===== config.mk =====
export PLATFORM = asap7
export DESIGN_NAME = switch_alloc_flat
export DESIGN_NICKNAME = d
export VERILOG_FILES = /design/src/rtl/switch_alloc_pkg.sv /design/src/rtl/switch_alloc_if.sv /design/src/rtl/switch_alloc_rr_arb5.sv /design/src/rtl/switch_alloc.sv /design/src/flat_wrapper.sv
export SDC_FILE = /design/constraint.sdc
export NUM_CORES = 1
export LEC_CHECK = 0
export ABC_AREA = 0
export BUFFER_PORTS_ARGS = -buffer_cell BUFx3_ASAP7_75t_R
export CAP_MARGIN = 0
export CORE_ASPECT_RATIO = 2
export CORE_MARGIN = 1.5
export CORE_UTILIZATION = 30
export CORNER = BC
export DETAILED_ROUTE_END_ITERATION = 10
export HOLD_SLACK_MARGIN = 8.0
export PLACE_DENSITY_LB_ADDON = 0.05
export SYNTH_ARGS = -nofsm -noshare
export SYNTH_HDL_FRONTEND = slang
export SYNTH_SLANG_ARGS = --single-unit
export TNS_END_PERCENT = 20

===== constraint.sdc =====
# times in ps, capacitances in fF
create_clock -name clk -period 530 [get_ports clk]
set_clock_uncertainty 15 [all_clocks]
set_input_delay 106 -clock clk [delete_from_list [all_inputs] [get_ports clk]]
set_output_delay 106 -clock clk [all_outputs]
set_load 2 [all_outputs]

===== src/rtl/switch_alloc_pkg.sv =====
// Shared NoC definitions for the switch allocator: port indices, flit field
// positions and the XY route function.
package noc_pkg;

   localparam int NUM_PORTS = 5;
   localparam int PORT_N    = 0;
   localparam int PORT_S    = 1;
   localparam int PORT_E    = 2;
   localparam int PORT_W    = 3;
   localparam int PORT_L    = 4;

   localparam int COORD_W   = 2;
   localparam int DEST_X_HI = 15;
   localparam int DEST_X_LO = 14;
   localparam int DEST_Y_HI = 13;
   localparam int DEST_Y_LO = 12;

   typedef logic [COORD_W-1:0]   coord_t;
   typedef logic [NUM_PORTS-1:0] port_vec_t;

   // X is resolved before Y, so a flit never turns back the way it came.
   function automatic port_vec_t xy_route(coord_t dest_x, coord_t dest_y,
                                          coord_t my_x,   coord_t my_y);
      port_vec_t oh;
      oh = '0;
      if (dest_x > my_x)      oh[PORT_E] = 1'b1;
      else if (dest_x < my_x) oh[PORT_W] = 1'b1;
      else if (dest_y > my_y) oh[PORT_S] = 1'b1;
      else if (dest_y < my_y) oh[PORT_N] = 1'b1;
      else                    oh[PORT_L] = 1'b1;
      return oh;
   endfunction

endpackage


===== src/rtl/switch_alloc_if.sv =====
// Buffer-head / output-register bundle between the switch allocator (master)
// and the input buffers plus downstream links (slave).
interface switch_alloc_if #(
   parameter int FLIT_W = 16
);
   logic [noc_pkg::NUM_PORTS-1:0][FLIT_W-1:0] head_i;
   logic [noc_pkg::NUM_PORTS-1:0]             empty_i;
   logic [noc_pkg::NUM_PORTS-1:0]             pop_req_o;
   logic [noc_pkg::NUM_PORTS-1:0][FLIT_W-1:0] flit_o;
   logic [noc_pkg::NUM_PORTS-1:0]             valid_o;
   logic [noc_pkg::NUM_PORTS-1:0]             ready_i;

   modport master (
      input  head_i, empty_i, ready_i,
      output pop_req_o, flit_o, valid_o
   );

   modport slave (
      output head_i, empty_i, ready_i,
      input  pop_req_o, flit_o, valid_o
   );
endinterface


===== src/rtl/switch_alloc_rr_arb5.sv =====
// Five-way round-robin arbiter for one output port; the search starts at the
// pointer and the pointer moves past the winner only when a grant is issued.
module rr_arb5
   import noc_pkg::*;
(
   input  logic      clk,
   input  logic      rst,
   input  port_vec_t req,
   input  logic      en,
   output port_vec_t gnt
);

   logic [2:0] ptr;
   logic [2:0] ptr_nxt;
   logic [2:0] idx;
   logic       found;

   // NOTE: every signal driven here gets a default first, so no path infers a latch.
   always_comb begin
      gnt     = '0;
      ptr_nxt = ptr;
      found   = 1'b0;
      idx     = ptr;
      for (int k = 0; k < NUM_PORTS; k++) begin
         if (en && !found && req[idx]) begin
            gnt[idx] = 1'b1;
            found    = 1'b1;
            ptr_nxt  = (idx == 3'd4) ? 3'd0 : idx + 3'd1;
         end
         idx = (idx == 3'd4) ? 3'd0 : idx + 3'd1;
      end
   end

   // NOTE: registered state always uses non-blocking assignments.
   always_ff @(posedge clk or negedge rst) begin
      if (!rst) ptr <= '0;
      else      ptr <= ptr_nxt;
   end

endmodule


===== src/rtl/switch_alloc.sv =====
// Router switch allocator: XY-routes each buffer head, arbitrates per output and
// registers winners. Define SWITCH_ALLOC_STATS_EN to add the flit_cnt_o counter.
module switch_alloc
   import noc_pkg::*;
#(
   parameter int MY_X   = 0,
   parameter int MY_Y   = 0,
   parameter int FLIT_W = 16
) (
   input  logic           clk,
   input  logic           rst,
   switch_alloc_if.master bus
`ifdef SWITCH_ALLOC_STATS_EN
   ,
   output logic [15:0]    flit_cnt_o
`endif
);

   localparam coord_t MY_XC = coord_t'(MY_X);
   localparam coord_t MY_YC = coord_t'(MY_Y);

   port_vec_t                          route_oh [NUM_PORTS];
   port_vec_t                          req      [NUM_PORTS];
   port_vec_t                          gnt      [NUM_PORTS];
   logic [FLIT_W-1:0]                  sel_flit [NUM_PORTS];
   port_vec_t                          free_out;
   port_vec_t                          won;
   port_vec_t                          pop;
   port_vec_t                          valid_q;
   logic [NUM_PORTS-1:0][FLIT_W-1:0]   flit_q;

   // Requests are suppressed during reset so no buffer is popped while rst=0.
   always_comb begin
      for (int i = 0; i < NUM_PORTS; i++) begin
         route_oh[i] = '0;
         if (rst && !bus.empty_i[i])
            route_oh[i] = xy_route(bus.head_i[i][DEST_X_HI:DEST_X_LO],
                                   bus.head_i[i][DEST_Y_HI:DEST_Y_LO], MY_XC, MY_YC);
      end
      for (int p = 0; p < NUM_PORTS; p++)
         for (int i = 0; i < NUM_PORTS; i++)
            req[p][i] = route_oh[i][p];
   end

   assign free_out = ~valid_q | bus.ready_i;

   for (genvar p = 0; p < NUM_PORTS; p++) begin : g_arb
      rr_arb5 u_arb (
         .clk (clk),
         .rst (rst),
         .req (req[p]),
         .en  (free_out[p]),
         .gnt (gnt[p])
      );
   end

   always_comb begin
      pop = '0;
      won = '0;
      for (int p = 0; p < NUM_PORTS; p++) begin
         sel_flit[p] = '0;
         won[p]      = |gnt[p];
         for (int i = 0; i < NUM_PORTS; i++) begin
            if (gnt[p][i]) begin
               sel_flit[p] = bus.head_i[i];
               pop[i]      = 1'b1;
            end
         end
      end
   end

   // A grant reloads the register even when the old flit leaves this cycle.
   always_ff @(posedge clk or negedge rst) begin
      if (!rst) begin
         valid_q <= '0;
         flit_q  <= '0;
      end else begin
         for (int p = 0; p < NUM_PORTS; p++) begin
            if (won[p]) begin
               flit_q[p]  <= sel_flit[p];
               valid_q[p] <= 1'b1;
            end else if (bus.ready_i[p]) begin
               valid_q[p] <= 1'b0;
            end
         end
      end
   end

   assign bus.pop_req_o = pop;
   assign bus.flit_o    = flit_q;
   assign bus.valid_o   = valid_q;

`ifdef SWITCH_ALLOC_STATS_EN
   always_ff @(posedge clk or negedge rst) begin
      if (!rst) flit_cnt_o <= '0;
      else      flit_cnt_o <= flit_cnt_o + 16'($countones(valid_q & bus.ready_i));
   end
`endif

endmodule


===== src/flat_wrapper.sv =====
// flat-port wrapper written by rule: the top's interface ports become plain ports
module switch_alloc_flat import noc_pkg::*;
#(
   parameter int MY_X   = 0,
   parameter int MY_Y   = 0,
   parameter int FLIT_W = 16
)
  (clk, rst, bus_head_i, bus_empty_i, bus_ready_i, bus_pop_req_o, bus_flit_o, bus_valid_o);
  switch_alloc_if #(.FLIT_W(FLIT_W)) bus_i ();
  input  logic clk;
  input  logic rst;
  input wire logic [$bits(bus_i.head_i)-1:0] bus_head_i;
  input wire logic [$bits(bus_i.empty_i)-1:0] bus_empty_i;
  input wire logic [$bits(bus_i.ready_i)-1:0] bus_ready_i;
  output wire logic [$bits(bus_i.pop_req_o)-1:0] bus_pop_req_o;
  output wire logic [$bits(bus_i.flit_o)-1:0] bus_flit_o;
  output wire logic [$bits(bus_i.valid_o)-1:0] bus_valid_o;
  assign bus_i.head_i = bus_head_i;
  assign bus_i.empty_i = bus_empty_i;
  assign bus_i.ready_i = bus_ready_i;
  assign bus_pop_req_o = bus_i.pop_req_o;
  assign bus_flit_o = bus_i.flit_o;
  assign bus_valid_o = bus_i.valid_o;
  switch_alloc #(.MY_X(MY_X), .MY_Y(MY_Y), .FLIT_W(FLIT_W)) u_core (.clk(clk), .rst(rst), .bus(bus_i));
endmodule

; Word level (Yosys, flattened, before mapping)
; Index checks and enable logic that the tools add are counted.
[totals]
latch_bits = 0
wordCells = 547
memories = 0
regBits = 100
ram_bits = 0
romBits = 0
out_inout_bits = 90
inputBits = 92
[op_classes]
magnitude_cmp = 60
multipliers = 0
eq_ne = 25
reduce_logical = 115
mux = 285
bitwise = 22
n_shift = 0
addsub = 25
div_mod_pow = 0
[op_table]
columns = op, n
row1 = $mux 16, 25
row2 = $mux 3, 50
row3 = $mux 5, 30
row4 = $mux 1, 130
row5 = $or 5x5->5, 21
row6 = $lt 3x4->1 const B, 25
row7 = $add 3x1->3 const B, 25
row8 = $bmux 1 s3, 25
row9 = $demux 1 s3, 25
row10 = $eq 3x3->1 const B, 25
row11 = $ge 3x1->1 const B, 25
row12 = $logic_and 1x1->1, 75
row13 = $logic_not 1->1, 25
row14 = $reduce_bool 5->1, 5
row15 = $reduce_or 5->1, 5
row16 = $gt 2x1->1 const B, 10
row17 = $reduce_bool 2->1, 5
row18 = $not 5->5, 1

; Logic depth before layout (Yosys ltp)
; Gate-level depths: netlist (run 1).
[logic_depth]
word_depth = 29
mapped_depth = 15

; Modules after synthesis
; A second synthesis (run 1) with hierarchy kept.
[unflattened]
cells_unflattened = 1710
area_unflattened_um2 = 197.778
[by_module_without_submodules]
columns = module, area_each_um2, n_inst, cells_each, seq_area_each_um2
row1 = switch_alloc, 102.206, 1, 828, 32.222
row2 = rr_arb5 at u_core.g_arb[1].u_arb ..., 19.435, 3, 181, 1.137
row3 = rr_arb5 at u_core.g_arb[4].u_arb, 19.100, 1, 179, 1.137
row4 = rr_arb5 at u_core.g_arb[0].u_arb, 18.167, 1, 160, 1.137

; Least setup slack after synthesis (run 1)
; Ideal clock, no wire load.
[synth_path]
path_type = input -> output
startpoint = input port bus_head_i[62]
endpoint = output port bus_pop_req_o[3]
arrival_ps = 374.4
slack_ps = 34.6
stages = 11
t_required_ps = 409.0
path_cell_list = OR2x2 -> OR5x1 -> AO21x1 -> AO32x1 -> OA31x2 -> AND2x2 -> NAND2x1 -> OA211x2 -> BUFx2 -> INVx1 -> OR3x1
[synth_between]
elab_chain_cells = 27
[synth_lines]
columns = item, line
row1 = from (decl), flat_wrapper.sv:12  ; input wire logic [$bits(bus_i.head_i)-1:0] bus_head_i;
row2 = $gt 2x1->1 *, switch_alloc_pkg.sv:26  ; if (dest_x > my_x) oh[PORT_E] = 1'b1;
row3 = $mux 1, switch_alloc_pkg.sv:26
row4 = $mux 5 *, switch_alloc.sv:36  ; if (rst && !bus.empty_i[i])
row5 = $bmux 1 s3, switch_alloc_rr_arb5.sv:25  ; if (en && !found && req[idx]) begin
row6 = $mux 1 (implied by the code), switch_alloc_rr_arb5.sv:25
row7 = $logic_and 1x1->1, switch_alloc_rr_arb5.sv:25
row8 = $mux 1, switch_alloc_rr_arb5.sv:25
row9 = $logic_not 1->1, switch_alloc_rr_arb5.sv:25
row10 = [7 not listed], n/a
row11 = $logic_not 1->1, switch_alloc_rr_arb5.sv:25
row12 = $logic_and 1x1->1 (2 in series), switch_alloc_rr_arb5.sv:25
row13 = $mux 1, switch_alloc_rr_arb5.sv:25
row14 = $logic_not 1->1, switch_alloc_rr_arb5.sv:25
row15 = $logic_and 1x1->1 (2 in series), switch_alloc_rr_arb5.sv:25
row16 = $mux 5, switch_alloc_rr_arb5.sv:25
row17 = $mux 1 (3 in series), switch_alloc.sv:64  ; if (gnt[p][i]) begin
row18 = $mux 1 *, switch_alloc.sv:64
row19 = to (decl), flat_wrapper.sv:15  ; output wire logic [$bits(bus_i.pop_req_o)-1:0] bus_pop_req_o;
; Every way passes the cells marked *; elsewhere a longest branch is shown, timed or not. The select of a mux whose other input is x is not followed.

; Worst setup path after layout (run 1)
[layout_path]
startpoint = register u_core.g_arb[1].u_arb.ptr[0]
endpoint = output port bus_pop_req_o[2]
[layout_between]
elab_chain_cells = 24
[layout_lines]
columns = item, line
row1 = from (decl), switch_alloc_rr_arb5.sv:13  ; logic [2:0] ptr;
row2 = from (signal assigned), switch_alloc_rr_arb5.sv:37  ; else ptr <= ptr_nxt;
row3 = "parallel branches: the longest is 19 deep, another holds $lt 3x4->1", n/a
row4 = $mux 5 *, switch_alloc_rr_arb5.sv:25
row5 = $mux 1 * (4 in series), switch_alloc.sv:64
; Every way passes the cells marked *. The select of a mux whose other input is x is not followed.

==> key figures, run 1 <==
Synthesis
  • Cell Area, Synth: 111 um^2
  • Synthesized flop and latch total: 54
  • Distinct cells, synth: 46
  • Post-synth top area cell: DFFASRHQNx1
  • Async set-reset flop share out of synthesis: 100%
  • Synth top area share: 18.4%
  • Post-synth top flop: DFFASRHQNx1
  • Most frequent cells after synthesis: 128 x INVx1, 83 x BUFx2, 63 x NAND2x1
  • Most frequent cell after synthesis: INVx1
  • Syn Inst Count: 957
  • Synth area leaders: DFFASRHQNx1 18%, AO221x1 5.5%, BUFx2 5.4%
  • Yosys warning count: 1
  • Seq/Total Area, Yosys: 18.4%
  • Mean Syn Cell Area: 0.116 um^2

Layout
  • Layout area overhead: 18.2%
  • Layout cell share with drive strength beyond 1: 35.6%
  • Filler cell count: 1,977
  • FF/Latch Area: 20.5 um^2
  • Antenna cells: 0
  • Area of the multi-input gates: 76.9 um^2
  • Nets@finish: 1,236

Route
  • Vias/cell: 7.91
  • Wire per inst: 3.29 um
  • DR vias: 10,600
  • First DRT Iteration DRCs: 296
  • Routed wire length: 4.43 mm
  • Wire length on M2: 1.47 mm
  • Pre-Repair DR Iteration Count: 4
  • Routed wl M3: 2.43 mm
  • M4 wire len: 369 um
  • DRC: 0
  • Post-route ant nets: 0

Floorplan
  • Die width: 16.6 um
  • Core ar.: 367 um^2
  • Die footprint: 503 um^2
  • Top-Level Pins: 182
  • Initial core utilization: 30.3%
  • Row count: 100
  • Chip height: 30.3 um

STA
  • Slew @ Worst Pin: 152 ps
  • Final setup fails: 0
  • Relative slew margins: 52.6%
  • Setup TNS: 0 ps
  • Tcrit/Tclk final: 97.6%
  • Highest Clock Rate: 1930 MHz
  • Final Critical Period: 517 ps
  • PnR worst setup slack: 12.8 ps
  • RSZ-0062 raised after global routing: false
  • Fin. max-slew vios: 0
  • Hold Fails Final Rpt: 0

Power
  • Leakage dissipation: 73.4 nW
  • P per Cell Area: 22,000 nW/um^2
  • Maximum vdd ir drop: 4.59 mV

Setup path
  • CP endpoint kind: output pin
  • Critical Path Stages: 11
  • Worst Path Buf+Inv: 2
  • Worst-path fanout max: 12
  • Critical Path Slowest Stage Cell: DFFASRHQNx1
  • Critical path class: flip-flop to output pin
  • Delay-heaviest family, CP: compound AO/OA/AOI/OAI gates
  • Worst path required time: 409 ps
  • Worst EP arrival: 396 ps
  • Largest stage delay on the critical path: 79 ps
  • Critical Path, Cell by Cell: NAND2x1 > OA211x2 > AO22x1 > AOI22x1 > OA211x2 > AND2x4 > AO21x1 > AOI221x1 > INVx1 > OR3x1 > BUFx3
  • CP Launch Type: flip-flop
  • Most used cell, CP: OA211x2
  • R2R cell count: 12

Global routing
  • GRT Util Overall: 10.1%
  • First-pass GRT wire length: 6.19 mm
  • Largest net degree at the start of global routing: 50
  • Grt total ovfl: 0
  • Number of global-route vias before repair: 9,429

Clock network
  • CTS sink cnt: 54
  • TritonCTS Buffers: 5
  • CTS Hold Buffers Added: 0
  • CTS tree: done
  • Htree depth: 2
  • Max clock buf depth: 2
  • Clock insertion delay at the later pin of the skew report: 42 ps
  • Setup Fix Bufs, Post-CTS: 0
  • Root Driver: BUFx8
  • Post-cts resize count: 0
  • Worst-path clk slew: 18 ps

Placement
  • Post-DP HPWL: 3.52 mm
  • Worst slack, placed: 15.4 ps
  • Final Wtd Congestion: 0.585
  • Number of port buffers: 139

Min path
  • Hold crit path type: flip-flop to flip-flop
  • Hold depth: 1

Run status
  • Status: finished clean

Run
  • Maxcap violations: 0
==> area by class of cell <==
class | count | area share (%)
multi-input combinational | 665 | 58.4
sequential | 54 | 15.5
timing repair buffer | 193 | 13.1
tap | 200 | 4.43
inverter | 131 | 4.40
tie | 94 | 3.12
clock buffer | 5 | 0.664
clock inverter | 3 | 0.376
==> routing by layer <==
layer	up-vias	track usage [%]	share of wire, %
M1	3834	-	-
M2	6046	19.1	33
M3	668	23.8	55
M4	93	2.83	8.3
M5	0	2.74	3.5
M6	0	0	0
M7	-	0	0
==> placed cells by master, fill, tap and decap left out, types with 18 or more instances in the layout <==
cell type      n
BUFx3        187
AND2x2        57
NOR2x1        28
OR4x1         18
AO21x1        38
AO221x1       42
NAND2x1       63
OAI21x1       28
OR2x2         23
OR3x1         38
OR5x1         22
OA21x2        19
TIELOx1       40
AO22x1        31
OA31x2        21
TIEHIx1       54
AOI22x1       22
INVx1        128
DFFASRHQNx1   54
AND3x1        41
OA211x2       33
AND4x1        22
==> through the flow <==
step                power, mW  hold slack [ps]  utilization (%)  std cells  area (um^2)
finish                   2.90             23.6             35.8       1345          132
global route             3.00             24.6             35.8       1345          132
CTS                      2.90             23.7             35.8       1342          131
detailed placement       2.78             23.5             35.4       1334          130
global placement         2.78             23.4             35.4       1334          130
floorplan                2.28             22.2                -       1049          115
==> logic make-up after synthesis <==
kind of cell,share of synthesized area [%]
AO/OA/AOI/OAI,40.1
XOR/XNOR,0.432
buffers and inverters,12.6
flip-flops,18.4
other,0.0785
AND/OR/NAND/NOR,28.5
==> flip-flops by register name, summed over array words and instances (netlist names) <==
name / count
u_core.bus.flit_o: 42
u_core.bus.valid_o: 3
u_core.g_arb.u_arb.ptr: 9
==> final timing paths <==
check	slack, ps	start	to
max	13	u_core.g_arb[1].u_arb.ptr[0]	bus_pop_req_o[2]
min reg2reg	24	u_core.bus.flit_o[18]	u_core.bus.flit_o[18]
min	24	u_core.bus.flit_o[18]	u_core.bus.flit_o[18]
max in group asynchronous	377	rst	u_core.bus.flit_o[73]
max reg2reg	108	u_core.g_arb[2].u_arb.ptr[0]	u_core.bus.flit_o[36]
min in group asynchronous	65	rst	u_core.g_arb[2].u_arb.ptr[1]
==> where the power goes <==
group / internal [mW] / switching, mW
Clock: 0.0476 / 0.0666
Combinational: 1.13 / 1.27
Sequential: 0.307 / 0.0783
Note: power is estimated with default switching activity, not from simulation.
==> inputs of run 2 (changes only) <==
--- a/config.mk
+++ b/config.mk
@@ -8,6 +8,8 @@
 export ABC_AREA = 0
 export BUFFER_PORTS_ARGS = -buffer_cell BUFx3_ASAP7_75t_R
 export CAP_MARGIN = 0
+export CELL_PAD_IN_SITES_DETAIL_PLACEMENT = 1
+export CELL_PAD_IN_SITES_GLOBAL_PLACEMENT = 1
 export CORE_ASPECT_RATIO = 2
 export CORE_MARGIN = 1.5
 export CORE_UTILIZATION = 30
==> constraint.sdc (replaced) <==
# times in ps, capacitances in fF
create_clock -name clk -period 530 [get_ports clk]
set_clock_uncertainty 15 [all_clocks]
set_input_delay 53 -clock clk [delete_from_list [all_inputs] [get_ports clk]]
set_output_delay 53 -clock clk [all_outputs]
set_load 2 [all_outputs]
==> run 2 against run 1 <==
Cell area fell by 1.8%; power shrank 1.7%; non-clock buffer count is 23 lower; count of clock-buffer cells in the layout rose by 1; sequential power rose by 4%; die area unchanged; first-iteration DRC count decreased by 0.68%; largest cell class unchanged; largest power group unchanged; highest routed layer is now M7.
==> key figures, run 2 (synthesized netlist as in run 1, its figures left out) <==
Run status
  • Status: finished clean

Power
  • Overall power: 2.85 mW (-1.7%)
  • P per Cell Area: 22,000 nW/um^2 (about the same)
  • Leakage dissipation: 71.2 nW (-3.0%)
  • Maximum vdd ir drop: 3.92 mV (-15%)

Placement
  • Area after DPL: 128 um^2 (-1.5%)
  • Number of port buffers: 139 (unchanged)
  • Post-DP HPWL: 3.49 mm (-0.83%)
  • Final Wtd Congestion: 0.584 (-0.14%)

Layout
  • Layout cell share with drive strength beyond 1: 34.3% (-1.3 points)
  • Nets@finish: 1,213 (-1.9%)
  • Most frequent cells in the layout: 167 x BUFx3, 128 x INVx1, 63 x NAND2x1
  • Layout area overhead: 16.0%
  • Max FFs per register: 42 (unchanged)
  • Antenna cells: 0 (unchanged)
  • Util after Layout: 35.2% (-0.65 points)
  • Commonest non-fill, non-tap cell in the layout: BUFx3
  • Design Area, Final: 129 um^2 (-1.8%)

Clock network
  • Post-cts resize count: 0 (unchanged)
  • Htree depth: 2 (unchanged)
  • Max clock buf depth: 2 (unchanged)
  • CTS tree: done
  • CTS sink cnt: 54 (unchanged)
  • Root Driver: BUFx8
  • Clock insertion delay at the later pin of the skew report: 42 ps (about the same)
  • TritonCTS Buffers: 5 (unchanged)
  • Worst-path clk slew: 16 ps (-2 ps)

Setup path
  • Most used cell, CP: BUFx3
  • CP endpoint kind: output pin
  • Critical Path Slowest Stage Cell: DFFASRHQNx1
  • CP Launch Type: flip-flop
  • Delay-heaviest family, CP: compound AO/OA/AOI/OAI gates
  • Critical path class: flip-flop to output pin
  • Worst path required time: 462 ps (+53 ps)
  • Worst EP arrival: 442 ps (+45 ps)
  • Largest stage delay on the critical path: 77 ps (about the same)
  • Worst Path Buf+Inv: 4 (+2)
  • Critical Path, Cell by Cell: INVx1 > BUFx3 > AND3x1 > AO32x1 > AO21x1 > AOI211x1 > AND2x2 > AO221x1 > BUFx3 > OR3x1 > BUFx3
  • Worst-path fanout max: 14 (+2)

Floorplan
  • Die footprint: 503 um^2 (unchanged)
  • Die width: 16.6 um (unchanged)
  • Top-Level Pins: 182 (unchanged)
  • Core ar.: 367 um^2 (unchanged)
  • Row count: 100 (unchanged)
  • Initial core utilization: 30.3% (unchanged)
  • Chip height: 30.3 um (unchanged)

STA
  • Relative slew margins: 33.5% (-19 points)
  • Fin. max-slew vios: 0 (unchanged)
  • Final Critical Period: 510 ps (-7.56 ps)
  • Slew @ Worst Pin: 213 ps (+61.1 ps)
  • RSZ-0062 raised after global routing: false
  • Tcrit/Tclk final: 96.2% (-1.4 points)
  • Worst Hold Slack: 12.4 ps (-11.2 ps)
  • Highest Clock Rate: 1960 MHz (+1.5%)
  • Setup TNS: 0 ps (unchanged)
  • Hold Fails Final Rpt: 0 (unchanged)
  • Final setup fails: 0 (unchanged)

Min path
  • Hold crit path type: input port to asynchronous set/reset pin

Global routing
  • GRT Util Overall: 10.2% (+0.037 points)
  • M3 usage: 24.0% (+0.29 points)
  • Number of global-route vias before repair: 9,719 (+3.1%)
  • GR Util M2: 19.8% (+0.72 points)
  • First-pass GRT wire length: 6.29 mm (+1.6%)
  • Grt total ovfl: 0 (unchanged)
  • Largest net degree at the start of global routing: 49 (-2.0%)
  • Grt M4 use: 2.17% (-0.66 points)
  • Most used routing layer: M3

Route
  • Wire length on M2: 1.57 mm (+6.7%)
  • DRC: 0 (unchanged)
  • First DRT Iteration DRCs: 294 (-0.68%)
  • Routed wire length: 4.42 mm (-0.14%)
  • Routed wl M3: 2.44 mm (+0.45%)
  • Post-route ant nets: 0 (unchanged)
  • Vias/cell: 7.89 (-0.26%)
  • DR vias: 10,400 (-2.0%)
  • Wire per inst: 3.34 um (+1.6%)
  • Pre-Repair DR Iteration Count: 4 (unchanged)
  • M4 wire len: 275 um (-25%)

Run
  • Maxcap violations: 0 (unchanged)
[run 2: cell types whose count changed in the layout (fill, tap and decap cells not counted)]
| cell | change |
|---|---|
| BUFx2 | +1 |
| BUFx8 | +1 |
| INVx4 | +1 |
| BUFx3 | -20 |
| CKINVDCx5p33 | -1 |
| INVx3 | -1 |
| BUFx6f | -4 |
[run 2: final timing paths]
check / from / to / slack, ps / cells after the start
hold reg to reg: u_core.bus.flit_o[28] / u_core.bus.flit_o[28] / 24 / 1
hold / removal: rst / u_core.g_arb[2].u_arb.ptr[2] / 12 / 2
setup reg to reg: u_core.g_arb[2].u_arb.ptr[0] / u_core.bus.flit_o[33] / 64 / 11
max in group asynchronous: rst / u_core.g_arb[4].u_arb.ptr[2] / 386 / 3
setup / recovery: u_core.g_arb[4].u_arb.ptr[0] / bus_pop_req_o[2] / 20 / 11
min in group clk: bus_ready_i[4] / u_core.bus.valid_o[4] / 17 / 3
[run 2: where the power goes]
part	internal, mW	total (mW)	switching (mW)
Clock	0.0543	0.117	0.0623
Combinational	1.08	2.33	1.25
Sequential	0.307	0.399	0.0923
[run 2: per-layer routing]
metal,up-vias,share of wire (%)
M4,81,6.2
M3,580,55
M2,5979,35
M5,2,3.0
M1,3788,-
M7,-,0.068
M6,2,0
[run 2: metrics by stage]
step | setup slack [ps] | cells
6_report | 20.3 | 1322
3_5_place_dp | 49.0 | 1313
4_1_cts | 22.5 | 1322
3_3_place_gp | 50.0 | 1313
5_1_grt | 10.3 | 1322
2_1_floorplan | 141 | 1049
[run 2: what timing repair did]
action | in CTS | in global routing
hold buffers | 1 | 0
endpoints found under the hold margin | 2 | 0
setup buffers | 0 | 0
[run 2: area by class of cell]
| class | instances | area (um^2) |
|---|---|---|
| Tap cell | 200 | 5.83 |
| Multi-Input combinational cell | 665 | 76.9 |
| Tie cell | 94 | 4.11 |
| Inverter | 131 | 5.79 |
| Timing Repair Buffer | 170 | 15.0 |
| Clock buffer | 6 | 1.05 |
| Sequential cell | 54 | 20.5 |
| Clock inverter | 2 | 0.190 |
| Fill cell | 2338 | 238 |
==> inputs of run 3 (changes only) <==
--- a/config.mk
+++ b/config.mk
@@ -19,5 +19,7 @@
 export PLACE_DENSITY_LB_ADDON = 0.05
 export SYNTH_ARGS = -nofsm -noshare
 export SYNTH_HDL_FRONTEND = slang
+export SYNTH_HIERARCHICAL = 1
+export SYNTH_MINIMUM_KEEP_SIZE = 0
 export SYNTH_SLANG_ARGS = --single-unit
 export TNS_END_PERCENT = 20
==> run 3 against run 2 <==
Via count is 80% higher; synthesized cell count is 79% higher; global-route usage is 0.69 points higher; critical path depth is 5 higher; first-iteration DRC count is 61% higher; count of clock-buffer cells in the layout is 5 higher; hold slack better by 0.37 ps; flip-flop and latch count is 46 higher; critical path type is now input port to output pin; critical endpoint is now bus_pop_req_o[1]; largest cell class unchanged.
==> key figures, run 3 <==
Run status
  • Status: finished clean

Route
  • Routed wl M3: 3.68 mm (+51%)
  • Wire per inst: 3.47 um (+3.8%)
  • Wire length on M2: 3.41 mm (+120%)
  • First DRT Iteration DRCs: 472 (+61%)
  • Routed wire length: 7.81 mm (+77%)
  • M4 wire len: 626 um (+130%)
  • Post-route ant nets: 0 (unchanged)
  • Pre-Repair DR Iteration Count: 4 (unchanged)
  • DRC: 0 (unchanged)
  • DR vias: 18,800 (+80%)
  • Vias/cell: 8.36 (+5.9%)

Layout
  • Filler cell count: 4,014 (+72%)
  • Layout area overhead: 13.5%
  • Nets@finish: 2,067 (+70%)
  • Max FFs per register: 80 (+90%)
  • Non-filler instance count after layout: 2,248 (+70%)
  • Commonest non-fill, non-tap cell in the layout: AO21x1
  • Antenna cells: 0 (unchanged)
  • Layout cell share with drive strength beyond 1: 36.8% (+2.5 points)
  • Most frequent cells in the layout: 272 x AO21x1, 240 x BUFx3, 166 x INVx1

Global routing
  • First-pass GRT wire length: 11.0 mm (+75%)
  • GRT Util Overall: 10.8% (+0.69 points)
  • Number of global-route vias before repair: 16,000 (+65%)
  • Grt total ovfl: 0 (unchanged)
  • Largest net degree at the start of global routing: 53 (+8.2%)

Clock network
  • Max clock buf depth: 2 (unchanged)
  • Root Driver: BUFx8
  • CTS sink cnt: 100 (+85%)
  • Worst-path clk slew: 18 ps (+2 ps)
  • CTS tree: done
  • TritonCTS Buffers: 9 (+4)
  • Htree depth: 3 (+1)
  • Clock insertion delay at the later pin of the skew report: 47 ps (+6 ps)

Floorplan
  • Row count: 134 (+34%)
  • Die footprint: 832 um^2 (+65%)
  • Initial core utilization: 30.2% (-0.12 points)
  • Core ar.: 654 um^2 (+78%)
  • Die width: 21.2 um (+27%)
  • Chip height: 39.3 um (+30%)
  • Top-Level Pins: 182 (unchanged)

STA
  • Fin. max-slew vios: 0 (unchanged)
  • Slew @ Worst Pin: 134 ps (-78.5 ps)
  • Highest Clock Rate: 1960 MHz (about the same)
  • Relative slew margins: 58.1% (+25 points)
  • RSZ-0062 raised after global routing: false
  • Final Critical Period: 510 ps (+0.326 ps)
  • Hold Fails Final Rpt: 0 (unchanged)
  • Final setup fails: 0 (unchanged)
  • Setup TNS: 0 ps (unchanged)
  • Worst Hold Slack: 12.8 ps (+0.375 ps)
  • Tcrit/Tclk final: 96.2% (about the same)

Setup path
  • Delay-heaviest family, CP: simple AND/OR/NAND/NOR gates
  • Worst-path fanout max: 12 (-2)
  • R2R Setup Slk: 55 ps (-10 ps)
  • Worst Path Buf+Inv: 5 (+1)
  • CP endpoint kind: output pin
  • Worst EP arrival: 442 ps (about the same)
  • Critical Path, Cell by Cell: BUFx2 > BUFx3 > INVx1 > OR4x1 > OR3x1 > INVx1 > AND2x2 > AO21x1 > AOI221x1 > AND2x2 > AND5x2 > AO21x1 > AO32x1 > OR4x1 > OR5x1 > BUFx3
  • Critical Path Slowest Stage Cell: OR4x1
  • Worst path required time: 462 ps (about the same)
  • Critical path class: input port to output pin
  • Largest stage delay on the critical path: 39 ps (-38 ps)
  • CP Launch Type: input port

Synthesis
  • Cell Area, Synth: 198 um^2 (+77%)
  • Yosys warning count: 38 (+37)
  • Async set-reset flop share out of synthesis: 100% (unchanged)
  • Synth area leaders: DFFASRHQNx1 19%, AO21x1 12%, OA222x2 7.1%
  • Syn Inst Count: 1,710 (+79%)
  • Most frequent cell after synthesis: AO21x1
  • Distinct cells, synth: 57 (+24%)
  • Seq/Total Area, Yosys: 19.2% (+0.80 points)
  • Synthesized flop and latch total: 100 (+85%)
  • Most frequent cells after synthesis: 272 x AO21x1, 166 x INVx1, 137 x AND3x1
  • Post-synth top flop: DFFASRHQNx1
  • Mean Syn Cell Area: 0.116 um^2 (-0.69%)
  • Synth top area share: 19.2% (+0.80 points)
  • Post-synth top area cell: DFFASRHQNx1

Placement
  • Placed cells: 2,214 (+69%)
  • Post-DP HPWL: 5.72 mm (+64%)
  • Number of port buffers: 181 (+30%)
  • Final Wtd Congestion: 0.577 (-1.3%)

Min path
  • Hold crit path type: input port to flip-flop

Run
  • Maxcap violations: 0 (unchanged)
==> run 3: kinds of logic (layout without fill, tap and decap cells) <==
logic type | count (synthesis) | in the layout | synth area share [%]
adders and majority gates | 4 | 4 | 0.265
and+or+nand+nor | 483 | 483 | 23.3
other | 7 | 154 | 0.155
AOI/OAI and AO/OA | 767 | 767 | 45.1
DFF | 100 | 100 | 19.2
buffers and inverters | 337 | 460 | 11.1
xor gates and xnor gates | 12 | 12 | 0.995
==> run 3: repair_timing <==
action,CTS,global route
hold buffers,17,0
resized for setup,0,0
endpoints found under the hold margin,41,0
setup buffers,0,1
setup endpoints to repair,0,1
==> run 3: worst paths after layout <==
path                                              end                    startpoint  cells past startpoint
min in group asynchronous       u_core/bus.flit_o[14]                           rst                      3
worst max register to register  u_core/bus.flit_o[20]  u_core/g_arb[1].u_arb/ptr[2]                     12
worst min register to register  u_core/bus.valid_o[4]         u_core/bus.valid_o[4]                      2
max in group asynchronous       u_core/bus.flit_o[63]                           rst                      3
worst min-delay path            u_core/bus.flit_o[54]                bus_head_i[70]                      2
worst max-delay path                 bus_pop_req_o[1]                           rst                     16
==> run 3: area by class of cell <==
| type | count | area [um^2] | share of cell area [%] |
|---|---|---|---|
| tie | 154 | 6.74 | 3.00 |
| inverter | 178 | 8.00 | 3.57 |
| sequential | 100 | 37.9 | 16.9 |
| clock buffer | 11 | 1.88 | 0.838 |
| multi-input combinational | 1266 | 138 | 61.3 |
| timing repair buffer | 266 | 23.5 | 10.5 |
| clock inverter | 5 | 0.933 | 0.416 |
| tap | 268 | 7.81 | 3.48 |
==> run 3: stage by stage <==
stage	utilization, %	area (um^2)	setup WS, ps
global placement	33.7	220	20.6
detailed placement	33.7	220	18.6
global route	34.3	225	5.72
finish	34.3	225	20.0
CTS	34.3	224	11.0
floorplan	-	204	71.4
==> run 3: worst register-to-register path: cells and delay by family, from the launching register on <==
kind,cells,stage delay (ps)
buffers and inverters,1,71
AND/OR/NAND/NOR,5,154
AO/OA/AOI/OAI,6,149
flip-flops,1,74
==> run 3: per-layer routing <==
metal | vias to the layer above | global-route usage (%) | share of wire (%)
M7 | - | 0 | 0
M6 | 0 | 0 | 0
M5 | 0 | 1.41 | 1.1
M4 | 46 | 2.86 | 8.0
M3 | 1016 | 21.3 | 47
M2 | 11000 | 27.1 | 44
M1 | 6756 | - | -
Power of run 3 is not shown: default switching activity piles up to over one toggle a cycle in this logic, so the estimate is an artifact.
